$ cat config.mk
export PLATFORM = ihp-sg13g2
export DESIGN_NAME = control_sumador_serie
export DESIGN_NICKNAME = d
export VERILOG_FILES = /design/src/rtl/control_sumador_serie.sv
export SDC_FILE = /design/constraint.sdc
export NUM_CORES = 1
export LEC_CHECK = 0
export BUFFER_PORTS_ARGS = -buffer_cell sg13g2_buf_2
export CORE_MARGIN = 22
export CORE_UTILIZATION = 55
export CTS_CLUSTER_SIZE = 4
export DETAILED_ROUTE_END_ITERATION = 10
export PLACE_DENSITY = 0.77
export SLEW_MARGIN = 20
export SYNTH_ARGS = -nofsm -noshare
export SYNTH_HDL_FRONTEND = slang
export SYNTH_SLANG_ARGS = --single-unit
$ cat constraint.sdc
create_clock -name clk -period 1 [get_ports clk]
set_input_delay 0.05 -clock clk [delete_from_list [all_inputs] [get_ports clk]]
set_output_delay 0.05 -clock clk [all_outputs]
set_load 0.05 [all_outputs]
$ cat src/rtl/control_sumador_serie.sv


module control_sumador_serie #(
    parameter int N = 8
) (
    input  logic         clk,
    input  logic         rst_n,
    input  logic         start,
    input  logic [N-1:0] a,
    input  logic [N-1:0] b,
    output logic         ha_a,
    output logic         ha_b,
    input  logic         ha_s,
    input  logic         ha_c,
    output logic [N-1:0] suma,
    output logic         cout,
    output logic         busy,
    output logic         done
);
    localparam int IW = $clog2(N);

    typedef enum logic [1:0] {
        REPOSO = 2'd0,
        FASE1  = 2'd1,
        FASE2  = 2'd2,
        FIN    = 2'd3
    } estado_t;

    estado_t        estado_q, estado_d;
    logic [N-1:0]   a_reg_q, a_reg_d;
    logic [N-1:0]   b_reg_q, b_reg_d;
    logic [IW-1:0]  idx_q, idx_d;
    logic           carry_q, carry_d;
    logic           x_q, x_d;
    logic           c1_q, c1_d;
    logic [N-1:0]   res_q, res_d;
    logic [N-1:0]   suma_q, suma_d;
    logic           cout_q, cout_d;

    // Next-state, datapath updates and half-adder drive, decoded from the current state
    always_comb begin
        estado_d = estado_q;
        a_reg_d  = a_reg_q;
        b_reg_d  = b_reg_q;
        idx_d    = idx_q;
        carry_d  = carry_q;
        x_d      = x_q;
        c1_d     = c1_q;
        res_d    = res_q;
        suma_d   = suma_q;
        cout_d   = cout_q;
        ha_a     = 1'b0;
        ha_b     = 1'b0;
        busy     = 1'b0;
        done     = 1'b0;

        unique case (estado_q)
            REPOSO: begin
                if (start) begin
                    a_reg_d  = a;
                    b_reg_d  = b;
                    idx_d    = '0;
                    carry_d  = 1'b0;
                    estado_d = FASE1;
                end
            end
            FASE1: begin
                // First pass: operand bits, giving partial sum and first carry
                busy     = 1'b1;
                ha_a     = a_reg_q[idx_q];
                ha_b     = b_reg_q[idx_q];
                x_d      = ha_s;
                c1_d     = ha_c;
                estado_d = FASE2;
            end
            FASE2: begin
                // Second pass: partial sum plus running carry; the two carries are exclusive
                busy         = 1'b1;
                ha_a         = x_q;
                ha_b         = carry_q;
                res_d[idx_q] = ha_s;
                carry_d      = c1_q | ha_c;
                if (idx_q == IW'(N - 1)) begin
                    suma_d   = res_d;
                    cout_d   = carry_d;
                    estado_d = FIN;
                end else begin
                    idx_d    = idx_q + IW'(1);
                    estado_d = FASE1;
                end
            end
            FIN: begin
                done     = 1'b1;
                estado_d = REPOSO;
            end
            default: estado_d = REPOSO;
        endcase
    end

    // State and datapath registers; reset aborts any operation in flight
    always_ff @(posedge clk or negedge rst_n) begin
        if (!rst_n) begin
            estado_q <= REPOSO;
            a_reg_q  <= '0;
            b_reg_q  <= '0;
            idx_q    <= '0;
            carry_q  <= 1'b0;
            x_q      <= 1'b0;
            c1_q     <= 1'b0;
            res_q    <= '0;
            suma_q   <= '0;
            cout_q   <= 1'b0;
        end else begin
            estado_q <= estado_d;
            a_reg_q  <= a_reg_d;
            b_reg_q  <= b_reg_d;
            idx_q    <= idx_d;
            carry_q  <= carry_d;
            x_q      <= x_d;
            c1_q     <= c1_d;
            res_q    <= res_d;
            suma_q   <= suma_d;
            cout_q   <= cout_d;
        end
    end

    assign suma = suma_q;
    assign cout = cout_q;

endmodule

# Yosys cells after proc, flatten, opt, wreduce, memory -nomap -nowiden
# Index checks and enable logic that the tools add are counted.
# W data, S select, Z words.
# classes
n_addsub	1
n_bitwise	1
order_cmp	2
reduce_logical	8
n_mux	19
eq_ne	6
# ops
cell	count
$bwmux W8	1
$pmux W2 S4	1
$bmux W1 S3	2
$mux W1	6
$mux W3	2
$pmux W1 S2	3
$pmux W3 S2	1
$reduce_and A2 Y1	3
$eq A2 B2 Y1 const B	2
$lt A3 B4 Y1 const B	1
$mux W2	2
$ne A2 B2 Y1 const B	2
$add A3 B1 Y3 const B	1
$demux W1 S3	1
$eq A3 B3 Y1 const B	1
$ge A3 B1 Y1 const B	1
$reduce_and A3 Y1	1
$eq A2 B1 Y1 const B	1
$logic_not A2 Y1	1
$reduce_bool A2 Y1	1
$reduce_or A2 Y1	1
$logic_and A1 B1 Y1	1
$or A1 B1 Y1	1
# totals
elab_cells	47
register_bits	41

# Depth between registers and ports, before layout
# Gate-level depths: netlist of run 1.
# logic_depth
word_depth	5
mapped_depth	6

# Worst setup path after synthesis of run 1
# No wires, ideal clock.
# synth_timing
path_kind	reg2out
from	reg idx_q[0]
to	out ha_b
stages_incl_launch_ff	7
arrival_time_ns	1.018
setup_slack_ns	-0.068
cell_sequence	dfrbpq_1 > buf_2 > buf_2 > nand3b_1 > a21oi_1 > a221oi_1 > o21ai_1
# synth_between
elab_chain_cells	3
# synth_rtl
element	line_no	rtl
start: declaration	32	logic [IW-1:0] idx_q, idx_d;
start signal: assignment	117	idx_q <= idx_d;
$bmux W1 S3	71	ha_b = b_reg_q[idx_q];
$mux W1 (implied by the code)	71	
$pmux W1 S2	57	unique case (estado_q)
end: declaration	12	output logic ha_b,
# No other way between the ends. The select of a mux whose other input is x is not followed.

# Worst setup path after layout of run 1
# Ends and elaborated chain as after synthesis.

==> flow_metrics.tcl, run 1 <==
set metrics [dict create \
    cts_buffer_depth 2 \
    end_kind "primary output" \
    drv_fanout 0 \
    multi_input_area_sq_um 1220 \
    powerDensity_nw_per_um2 1430 \
    grt_pass1_wl_microns 8390 \
    synthMuxAreaShare 0.204 \
    synth_warnings 1 \
    path_cells "mux2_1 > mux2_1 > a221oi_1 > o21ai_1 > buf_4" \
    routed_wl_microns 5400 \
    critical-path-top-delay-family "compound AO/OA/AOI/OAI gates" \
    worst_slew_pin_slew_ns 0.243 \
    crit_slowest_cell "dfrbpq_2" \
    fmax_mhz 841 \
    critPathBufInv 1 \
    post-route-period-util 1.19 \
    synth_cell_types 21 \
    antenna_found_initial 0 \
    viasPerCell 5.68 \
    postLayoutCellArea_sq_um 3970 \
    grt_remaining_overflow 0 \
    postSynthAreaPerCell_sq_um 22.4 \
    cp.required_ns 0.95 \
    setup_viol 2 \
    cts_buffers 9 \
    layout_setup_ws_ns -0.189 \
    r2r_start "idx_q[2]" \
    area_delta_synth_final_pct 20.5 \
    grt_pass1_vias 1347 \
    cts_sinks 40 \
    worstHoldPathType "primary input to flip-flop" \
    yosysSeqAreaShare 0.595 \
    period_minus_slack_ns 1.19 \
    n_fill_cell 261 \
    drc 0 \
    violations "setup timing" \
    hold_slack_ns 0.0180 \
    synth_comb_area_leader "multiplexers" \
    antenna_cells 0 \
    gp_congestion 0.502 \
    drt_first_iter_violations 67 \
    cts_tree "built" \
    drive_gt1_frac 0.300 \
    clk_pin_slew_worst_paths_ns 0.04 \
    via_count 1210 \
    min_from "a[4]" \
    status "finished, violations left" \
    final_common_cell "buf_2" \
    dp.cells 198 \
    synth_seq_cells 40 \
    post-dp-hpwl_microns 4340 \
    path_class "flip-flop to primary output" \
    slew_violations 0 \
    synth-xor-area-share 0 \
    crit_path_frequent_cell "mux2_1" \
    synthCells 147 \
    place_area_sq_um 3690 \
    fp-row-count 20 \
    fin_util 0.680 \
    hold_viol 0 \
    die_area_sq_um 14700 \
    peakVddDrop_mv 10.3 \
    h-tree-depth 3 \
    finalNonFillerCells 213 \
    seqCellArea_sq_um 1970 \
    start_kind "flip-flop" \
    synth_compound_area_frac 0.0474 \
    grt_usage 0.0545 \
    fin_nets 236 \
    core_area_sq_um 5840 \
    synth_area_sq_um 3290 \
    tns_ns -0.344 \
    max_stage_delay_ns 0.20 \
    cap_violations 0 \
    final_antenna_net_count 0 \
    place.port_buffers 33 \
    p_leak_uw 0.148 \
    cts_root_buf "buf_4" \
    wl_per_cell_microns 25.4 \
    synthSimpleGateAreaFrac 0.115 \
    wl_metal2_microns 3130 \
    final_cell_mix "buf_2, mux2_1, dfrbpq_1" \
    metal4_length_microns 96 \
    dr.pass1.iters 4 \
    maxSlewHeadroom 0.903 \
    startpoint "idx_q[0]" \
    io-pin-count 34 \
    crit_arrival_ns 1.14 \
    grt_start_max_net_pins 9 \
    clkLatencyLatePin_ns 0.22 \
    finClkSkew_ns 0.00502 \
    synth_fp_nets 168 \
    start_util 0.564 \
    die_h_microns 121 \
    rsz0062_at_grt "true" \
    n_tap_cell 0 \
    wl_metal3_microns 2180 \
    die_x_microns 121 \
    worstPathMaxFanout 3 \
]
Yosys cell counts, drive strengths merged:
master | count | share of area
nor2 | 8 | 0.020
and2 | 1 | 0.0028
o21ai | 7 | 0.019
or2 | 1 | 0.0028
dfrbpq | 40 | 0.59
nor2b | 4 | 0.011
nand3 | 2 | 0.0055
nand2b | 8 | 0.022
a21oi | 7 | 0.019
a221oi | 2 | 0.0088
nand3b | 3 | 0.012
inv | 3 | 0.0050
nand4 | 1 | 0.0033
nor3 | 4 | 0.011
mux2 | 37 | 0.20
nor4 | 1 | 0.0033
nand2 | 10 | 0.022
buf | 8 | 0.034
timing repair:
item / 4_1_cts / 5_1_grt
hold buffers: 0 / 3
pin swaps: 4 / 2
hold endpoints to repair: 0 / 3
gates resized for setup: 8 / 9
setup buffers: 3 / 0
setup endpoints to repair: 6 / 15
worst register-to-register path, stage delays in order (launching register included):
cell and delay (ns):
dfrbpq_2 0.21, buf_2 0.08, nand3b_1 0.14, buf_2 0.13, nor3_1 0.10, mux2_1 0.18
state kept, by name, summed over array words and instances, names as in the netlist:
signal,cells
estado_q,2
b_reg_q,8
cout,1
c1_q,1
a_reg_q,8
idx_q,3
x_q,1
suma,8
res_q,7
carry_q,1
metal layers:
layer / track usage / vias to the layer above / part of all wire
Metal5: 0 / - / 0
Metal3: 0.0785 / 17 / 0.40
Metal1: - / 683 / -
Metal2: 0.149 / 510 / 0.58
Metal4: 0 / 0 / 0.018
through the flow:
stage	setup WS (ns)	total power, uW
after floorplan	-0.00446	4590
after global placement	0.0120	4860
after detailed placement	-0.0296	4930
after CTS	-0.218	5670
after global routing	-0.248	5920
final	-0.189	5660
power breakdown:
part / internal [uW] / switching (uW)
logic: 885 / 803
clock network: 329 / 325
registers: 3050 / 265
cell type report:
class,instances,area share
inverter,3,0.00411
clock buffer,9,0.0329
timing repair buffer,65,0.160
multi-input combinational,96,0.308
sequential,40,0.495
path summary, 6_finish.rpt:
kind | slack [ns] | cells after the start | endpoint
min | 0.02 | 2 | a_reg_q[4]
max | -0.19 | 5 | ha_b
max in group asynchronous | 0.62 | 3 | res_q[4]
min in group asynchronous | 0.05 | 1 | a_reg_q[2]
max reg2reg | 0.04 | 5 | res_q[4]
min reg2reg | 0.30 | 2 | carry_q
logic make-up (layout without fill, tap and decap cells):
logic type,after synthesis,count (layout)
compound gates,16,16
buf+inv,11,77
mux,37,37
simple gates,43,43
flops,40,40
No activity file was read; power rests on OpenSTA's default activity.
==> run 2: changes to the inputs <==
BUFFER_PORTS_ARGS = -buffer_cell sg13g2_buf_1   (was -buffer_cell sg13g2_buf_2)
==> run 2 against run 1 <==
Compared with the run above:
- the run still ends with setup timing unresolved
- register-to-register slack hardly changed
- worst hold slack about the same
- combinational power up 6%
- via count increased by 4.0%
- global-route usage rose by 0.16 points
- first-iteration DRC count is 45% lower
- sequential power hardly changed
- largest power group unchanged
- highest routed layer unchanged
==> flow_metrics.tcl, run 2 (synthesis results as in run 1) <==
set metrics [dict create \
    status "finished, violations left" \
    violations "setup timing" \
    critical-path-top-delay-family "compound AO/OA/AOI/OAI gates" \
    finClkSkew_ns 0.00378 \
    wl_per_cell_microns 26.4 \
    cts_root_buf "buf_4" \
    die_h_microns 121 \
    drc 0 \
    p_leak_uw 0.143 \
    powerDensity_nw_per_um2 1460 \
    drt_first_iter_violations 37 \
    max_stage_delay_ns 0.22 \
    start_kind "flip-flop" \
    drv_fanout 0 \
    via_count 1259 \
    antenna_found_initial 0 \
    r2r_start "idx_q[0]" \
    rr_endpoint "res_q[3]" \
    crit_slowest_cell "a221oi_1" \
    crit_path_frequent_cell "mux2_1" \
    antenna_cells 0 \
    cts_tree "built" \
    drive_gt1_frac 0.154 \
    period_minus_slack_ns 1.21 \
    reg2reg_depth 5 \
    dr.pass1.iters 4 \
    grt_pass1_vias 1346 \
    cts_sinks 40 \
    path_cells "mux2_1 > mux2_1 > a221oi_1 > o21ai_1 > buf_8" \
    layout_setup_ws_ns -0.206 \
    crit_arrival_ns 1.16 \
    grt_start_max_net_pins 9 \
    cap_violations 0 \
    post-route-period-util 1.21 \
    io-pin-count 34 \
    hold_buffers 0 \
    clk_pin_slew_worst_paths_ns 0.04 \
    core_area_sq_um 5840 \
    critPathBufInv 1 \
    fp-row-count 20 \
    fin_util 0.673 \
    die_x_microns 121 \
    grt_pass1_wl_microns 8680 \
    post-dp-hpwl_microns 4490 \
    end_kind "primary output" \
    worstHoldPathType "primary input to flip-flop" \
    clkLatencyLatePin_ns 0.22 \
    n_fill_cell 280 \
    cts_buffers 9 \
    viasPerCell 5.88 \
    cts_buffer_depth 2 \
    crit_end "ha_b" \
    fmax_mhz 830 \
    cp.required_ns 0.95 \
    startpoint "idx_q[0]" \
    grt_remaining_overflow 0 \
    final_antenna_net_count 0 \
    routed_wl_microns 5650 \
    path_class "flip-flop to primary output" \
    power_uw 5750 \
    worstPathMaxFanout 3 \
    h-tree-depth 3 \
    peakVddDrop_mv 12.6 \
    area_delta_synth_final_pct 19.4 \
    final_cell_mix "buf_1, dfrbpq_1, mux2_1" \
    r2r_slack_ns 0.03 \
    maxSlewHeadroom 0.908 \
    die_area_sq_um 14700 \
    final_common_cell "buf_1" \
    grt_usage 0.0561 \
    hold_viol 0 \
    rsz0062_at_grt "true" \
    fin_nets 237 \
    worst_slew_pin_slew_ns 0.231 \
    tns_ns -0.353 \
    critical_path_cell_count 5 \
    slew_violations 0 \
    gp_congestion 0.487 \
    place.port_buffers 33 \
    setup_viol 2 \
    n_tap_cell 0 \
    start_util 0.564 \
]
run 2: worst min-delay path by stage:
stage,depth (start not counted),from,end,slack [ns]
after global placement,2,b[3],b_reg_q[3],0.24
final,2,b[6],b_reg_q[6],0.02
after CTS,2,b[6],b_reg_q[6],0.009
after global routing,2,a[6],a_reg_q[6],0.003
after detailed placement,2,b[6],b_reg_q[6],0.24
after floorplan,0,rst_n,a_reg_q[0],0.15
run 2: repair_timing:
action	in CTS	in global routing
setup buffers	6	1
endpoints found under the setup margin	3	24
resized for setup	5	8
pin swaps	4	2
run 2: worst reg2reg max path: stages, from the launching register on:
cell	delay, ns
dfrbpq_2	0.20
buf_2	0.13
nand2_1	0.12
buf_1	0.10
nor3_1	0.12
mux2_1	0.19
run 2: metal layers:
metal	routed length, microns	GRT usage
Metal4	87	0
Metal3	2230	0.0783
Metal2	3330	0.157
Metal5	0	0
run 2: area by class of cell:
type | instances | area, sq um | share of cell area
clock buffer | 9 | 131 | 0.0332
inverter | 3 | 16.3 | 0.00415
multi-input combinational | 96 | 1220 | 0.310
sequential | 40 | 1960 | 0.499
timing repair buffer | 66 | 606 | 0.154
run 2: where the power goes:
group          total [uW]  internal (uW)  switching (uW)
Clock                 649            329             320
Combinational        1790            953             837
Sequential           3310           3050             261
run 2: per-stage QoR:
step                      hold slack (ns)  instances  area (sq um)  setup slack (ns)
after floorplan                     0.147        147          3350          -0.00446
after global placement              0.237        198          3710            0.0282
after detailed placement            0.240        198          3710           -0.0195
after CTS                         0.00902        213          3890            -0.217
after global routing              0.00313        214          3930            -0.288
final                              0.0176        214          3930            -0.206
==> run 3: changes to the inputs <==
CORE_UTILIZATION = 56   (was 55)
CTS_BUF_LIST = sg13g2_buf_2   (was default)
PLACE_DENSITY = 0.78   (was 0.77)
SLEW_MARGIN = 10   (was 20)
==> run 3 against run 2 <==
Compared with the run above:
- the flow still finishes with violations (setup timing)
- maximum frequency shrank 1.4%
- wire length grew 11%
- via count grew 9.5%
- critical path depth is the same
- register-to-register slack lost 0.04 ns
==> flow_metrics.tcl, run 3 (synthesis results as in run 1) <==
set metrics [dict create \
    start_kind "flip-flop" \
    viasPerCell 5.81 \
    hold_viol 0 \
    cts_root_buf "buf_2" \
    grt_start_max_net_pins 9 \
    worstPathMaxFanout 4 \
    dr.pass1.iters 4 \
    hold_slack_ns 0.0876 \
    cts_sinks 40 \
    setup_viol 6 \
    max_stage_delay_ns 0.22 \
    finalNonFillerCells 237 \
    post-route-period-util 1.22 \
    worst_slew_pin_slew_ns 0.225 \
    seqCellArea_sq_um 1970 \
    path_cells "mux2_1 > mux2_1 > a221oi_1 > o21ai_1 > buf_8" \
    gp_congestion 0.505 \
    drc 0 \
    die_area_sq_um 14600 \
    final_antenna_net_count 0 \
    fp-row-count 20 \
    drv_fanout 0 \
    gr-usage-metal3 0.0828 \
    peakVddDrop_mv 21.9 \
    postLayoutCellArea_sq_um 4330 \
    fmax_mhz 818 \
    dp.cells 197 \
    powerDensity_nw_per_um2 1350 \
    io-pin-count 34 \
    period_minus_slack_ns 1.22 \
    r2r_start "idx_q[2]" \
    path_class "flip-flop to primary output" \
    critical-path-top-delay-family "compound AO/OA/AOI/OAI gates" \
    crit_slowest_cell "dfrbpq_2" \
    die_x_microns 121 \
    violations "setup timing" \
    drive_gt1_frac 0.194 \
    grt_remaining_overflow 0 \
    grt_usage 0.0608 \
    maxSlewHeadroom 0.910 \
    grt.metal4_usage 0 \
    crit_path_frequent_cell "mux2_1" \
    power_uw 5870 \
    grtUsagemetal2 0.172 \
    cp.required_ns 0.95 \
    drt_first_iter_violations 80 \
    place_area_sq_um 3660 \
    cts_buffers 9 \
    core_area_sq_um 5770 \
    post-dp-hpwl_microns 4330 \
    multi_input_area_sq_um 1260 \
    grt_pass1_vias 1423 \
    p_leak_uw 0.127 \
    clk_pin_slew_worst_paths_ns 0.06 \
    antenna_cells 0 \
    fin_util 0.751 \
    finClkSkew_ns 0.00754 \
    end_kind "primary output" \
    wl_per_cell_microns 26.4 \
    start_util 0.571 \
    rsz0062_at_grt "true" \
    fin_nets 260 \
    antenna_found_initial 0 \
    die_h_microns 121 \
    crit_arrival_ns 1.17 \
    final_common_cell "buf_1" \
    final_cell_mix "buf_1, mux2_1, dfrbpq_1" \
    status "finished, violations left" \
    area_delta_synth_final_pct 31.6 \
    worstHoldPathType "primary input to asynchronous set/reset pin" \
    grt_pass1_wl_microns 9310 \
    slew_violations 0 \
    via_count 1378 \
    critPathBufInv 1 \
    top_usage_layer "Metal2" \
    h-tree-depth 3 \
    routed_wl_microns 6250 \
    cap_violations 0 \
    cts_tree "built" \
    layout_setup_ws_ns -0.223 \
    clkLatencyLatePin_ns 0.25 \
    n_fill_cell 226 \
    cts_buffer_depth 2 \
    startpoint "idx_q[2]" \
    place.port_buffers 33 \
    n_tap_cell 0 \
]
-- run 3: cell count changes in the layout (fill, tap and decap cells not counted) --
| cell | change |
|---|---|
| nor3_1 | -3 |
| dfrbpq_2 | +2 |
| buf_8 | +5 |
| nor2_2 | +1 |
| buf_4 | -10 |
| nor4_1 | -1 |
| nor2_1 | -1 |
| buf_2 | +10 |
| dlygate4sd3_1 | +18 |
| nor4_2 | +1 |
| nor3_2 | +3 |
| nand2_1 | -1 |
| nand2_2 | +1 |
| dfrbpq_1 | -2 |
-- run 3: final timing paths --
| check | cells after the start | to | slack, ns |
|---|---|---|---|
| setup / recovery | 5 | ha_a | -0.22 |
| hold / removal | 1 | a_reg_q[5] | 0.09 |
| setup reg to reg | 5 | suma[4] | -0.01 |
| hold reg to reg | 2 | carry_q | 0.31 |
| max in group asynchronous | 3 | res_q[4] | 0.58 |
| min in group clk | 4 | estado_q[0] | 0.12 |
-- run 3: final cells by class --
class,count,share of cell area
repair buffers,89,0.234
inverters,3,0.00377
multi-input cells,96,0.290
flip-flops and latches,40,0.454
clock buffers,9,0.0188
-- run 3: layer usage --
layer | up-vias | part of all wire | routed length [microns]
Metal5 | - | 0 | 0
Metal4 | 0 | 0.021 | 133
Metal3 | 28 | 0.38 | 2370
Metal2 | 624 | 0.60 | 3750
Metal1 | 726 | - | -
-- run 3: worst reg2reg max path, stage delays in order, from the launching register on --
cell and delay [ns]:
dfrbpq_2 0.22, buf_1 0.10, nand3b_1 0.15, nor2_2 0.15
buf_8 0.12, mux2_1 0.15
-- run 3: metrics by stage --
stage | TNS [ns] | setup slack [ns]
detailed placement | -0.00151 | -0.00151
CTS | -0.449 | -0.234
global placement | 0 | 0.0234
floorplan | -0.00446 | -0.00446
global route | -1.68 | -0.328
finish | -0.459 | -0.223
-- run 3: report_power, final --
part           internal (uW)  total, uW  switching, uW
clock                    177        491            315
combinational           1150       2080            929
sequential              3040       3300            258
-- run 3: repair_timing --
action	in CTS	in global routing
pin swaps	5	6
hold buffers	17	1
endpoints found under the hold margin	17	1
setup buffers	7	7
setup endpoints to repair	4	33
gates resized for setup	14	23
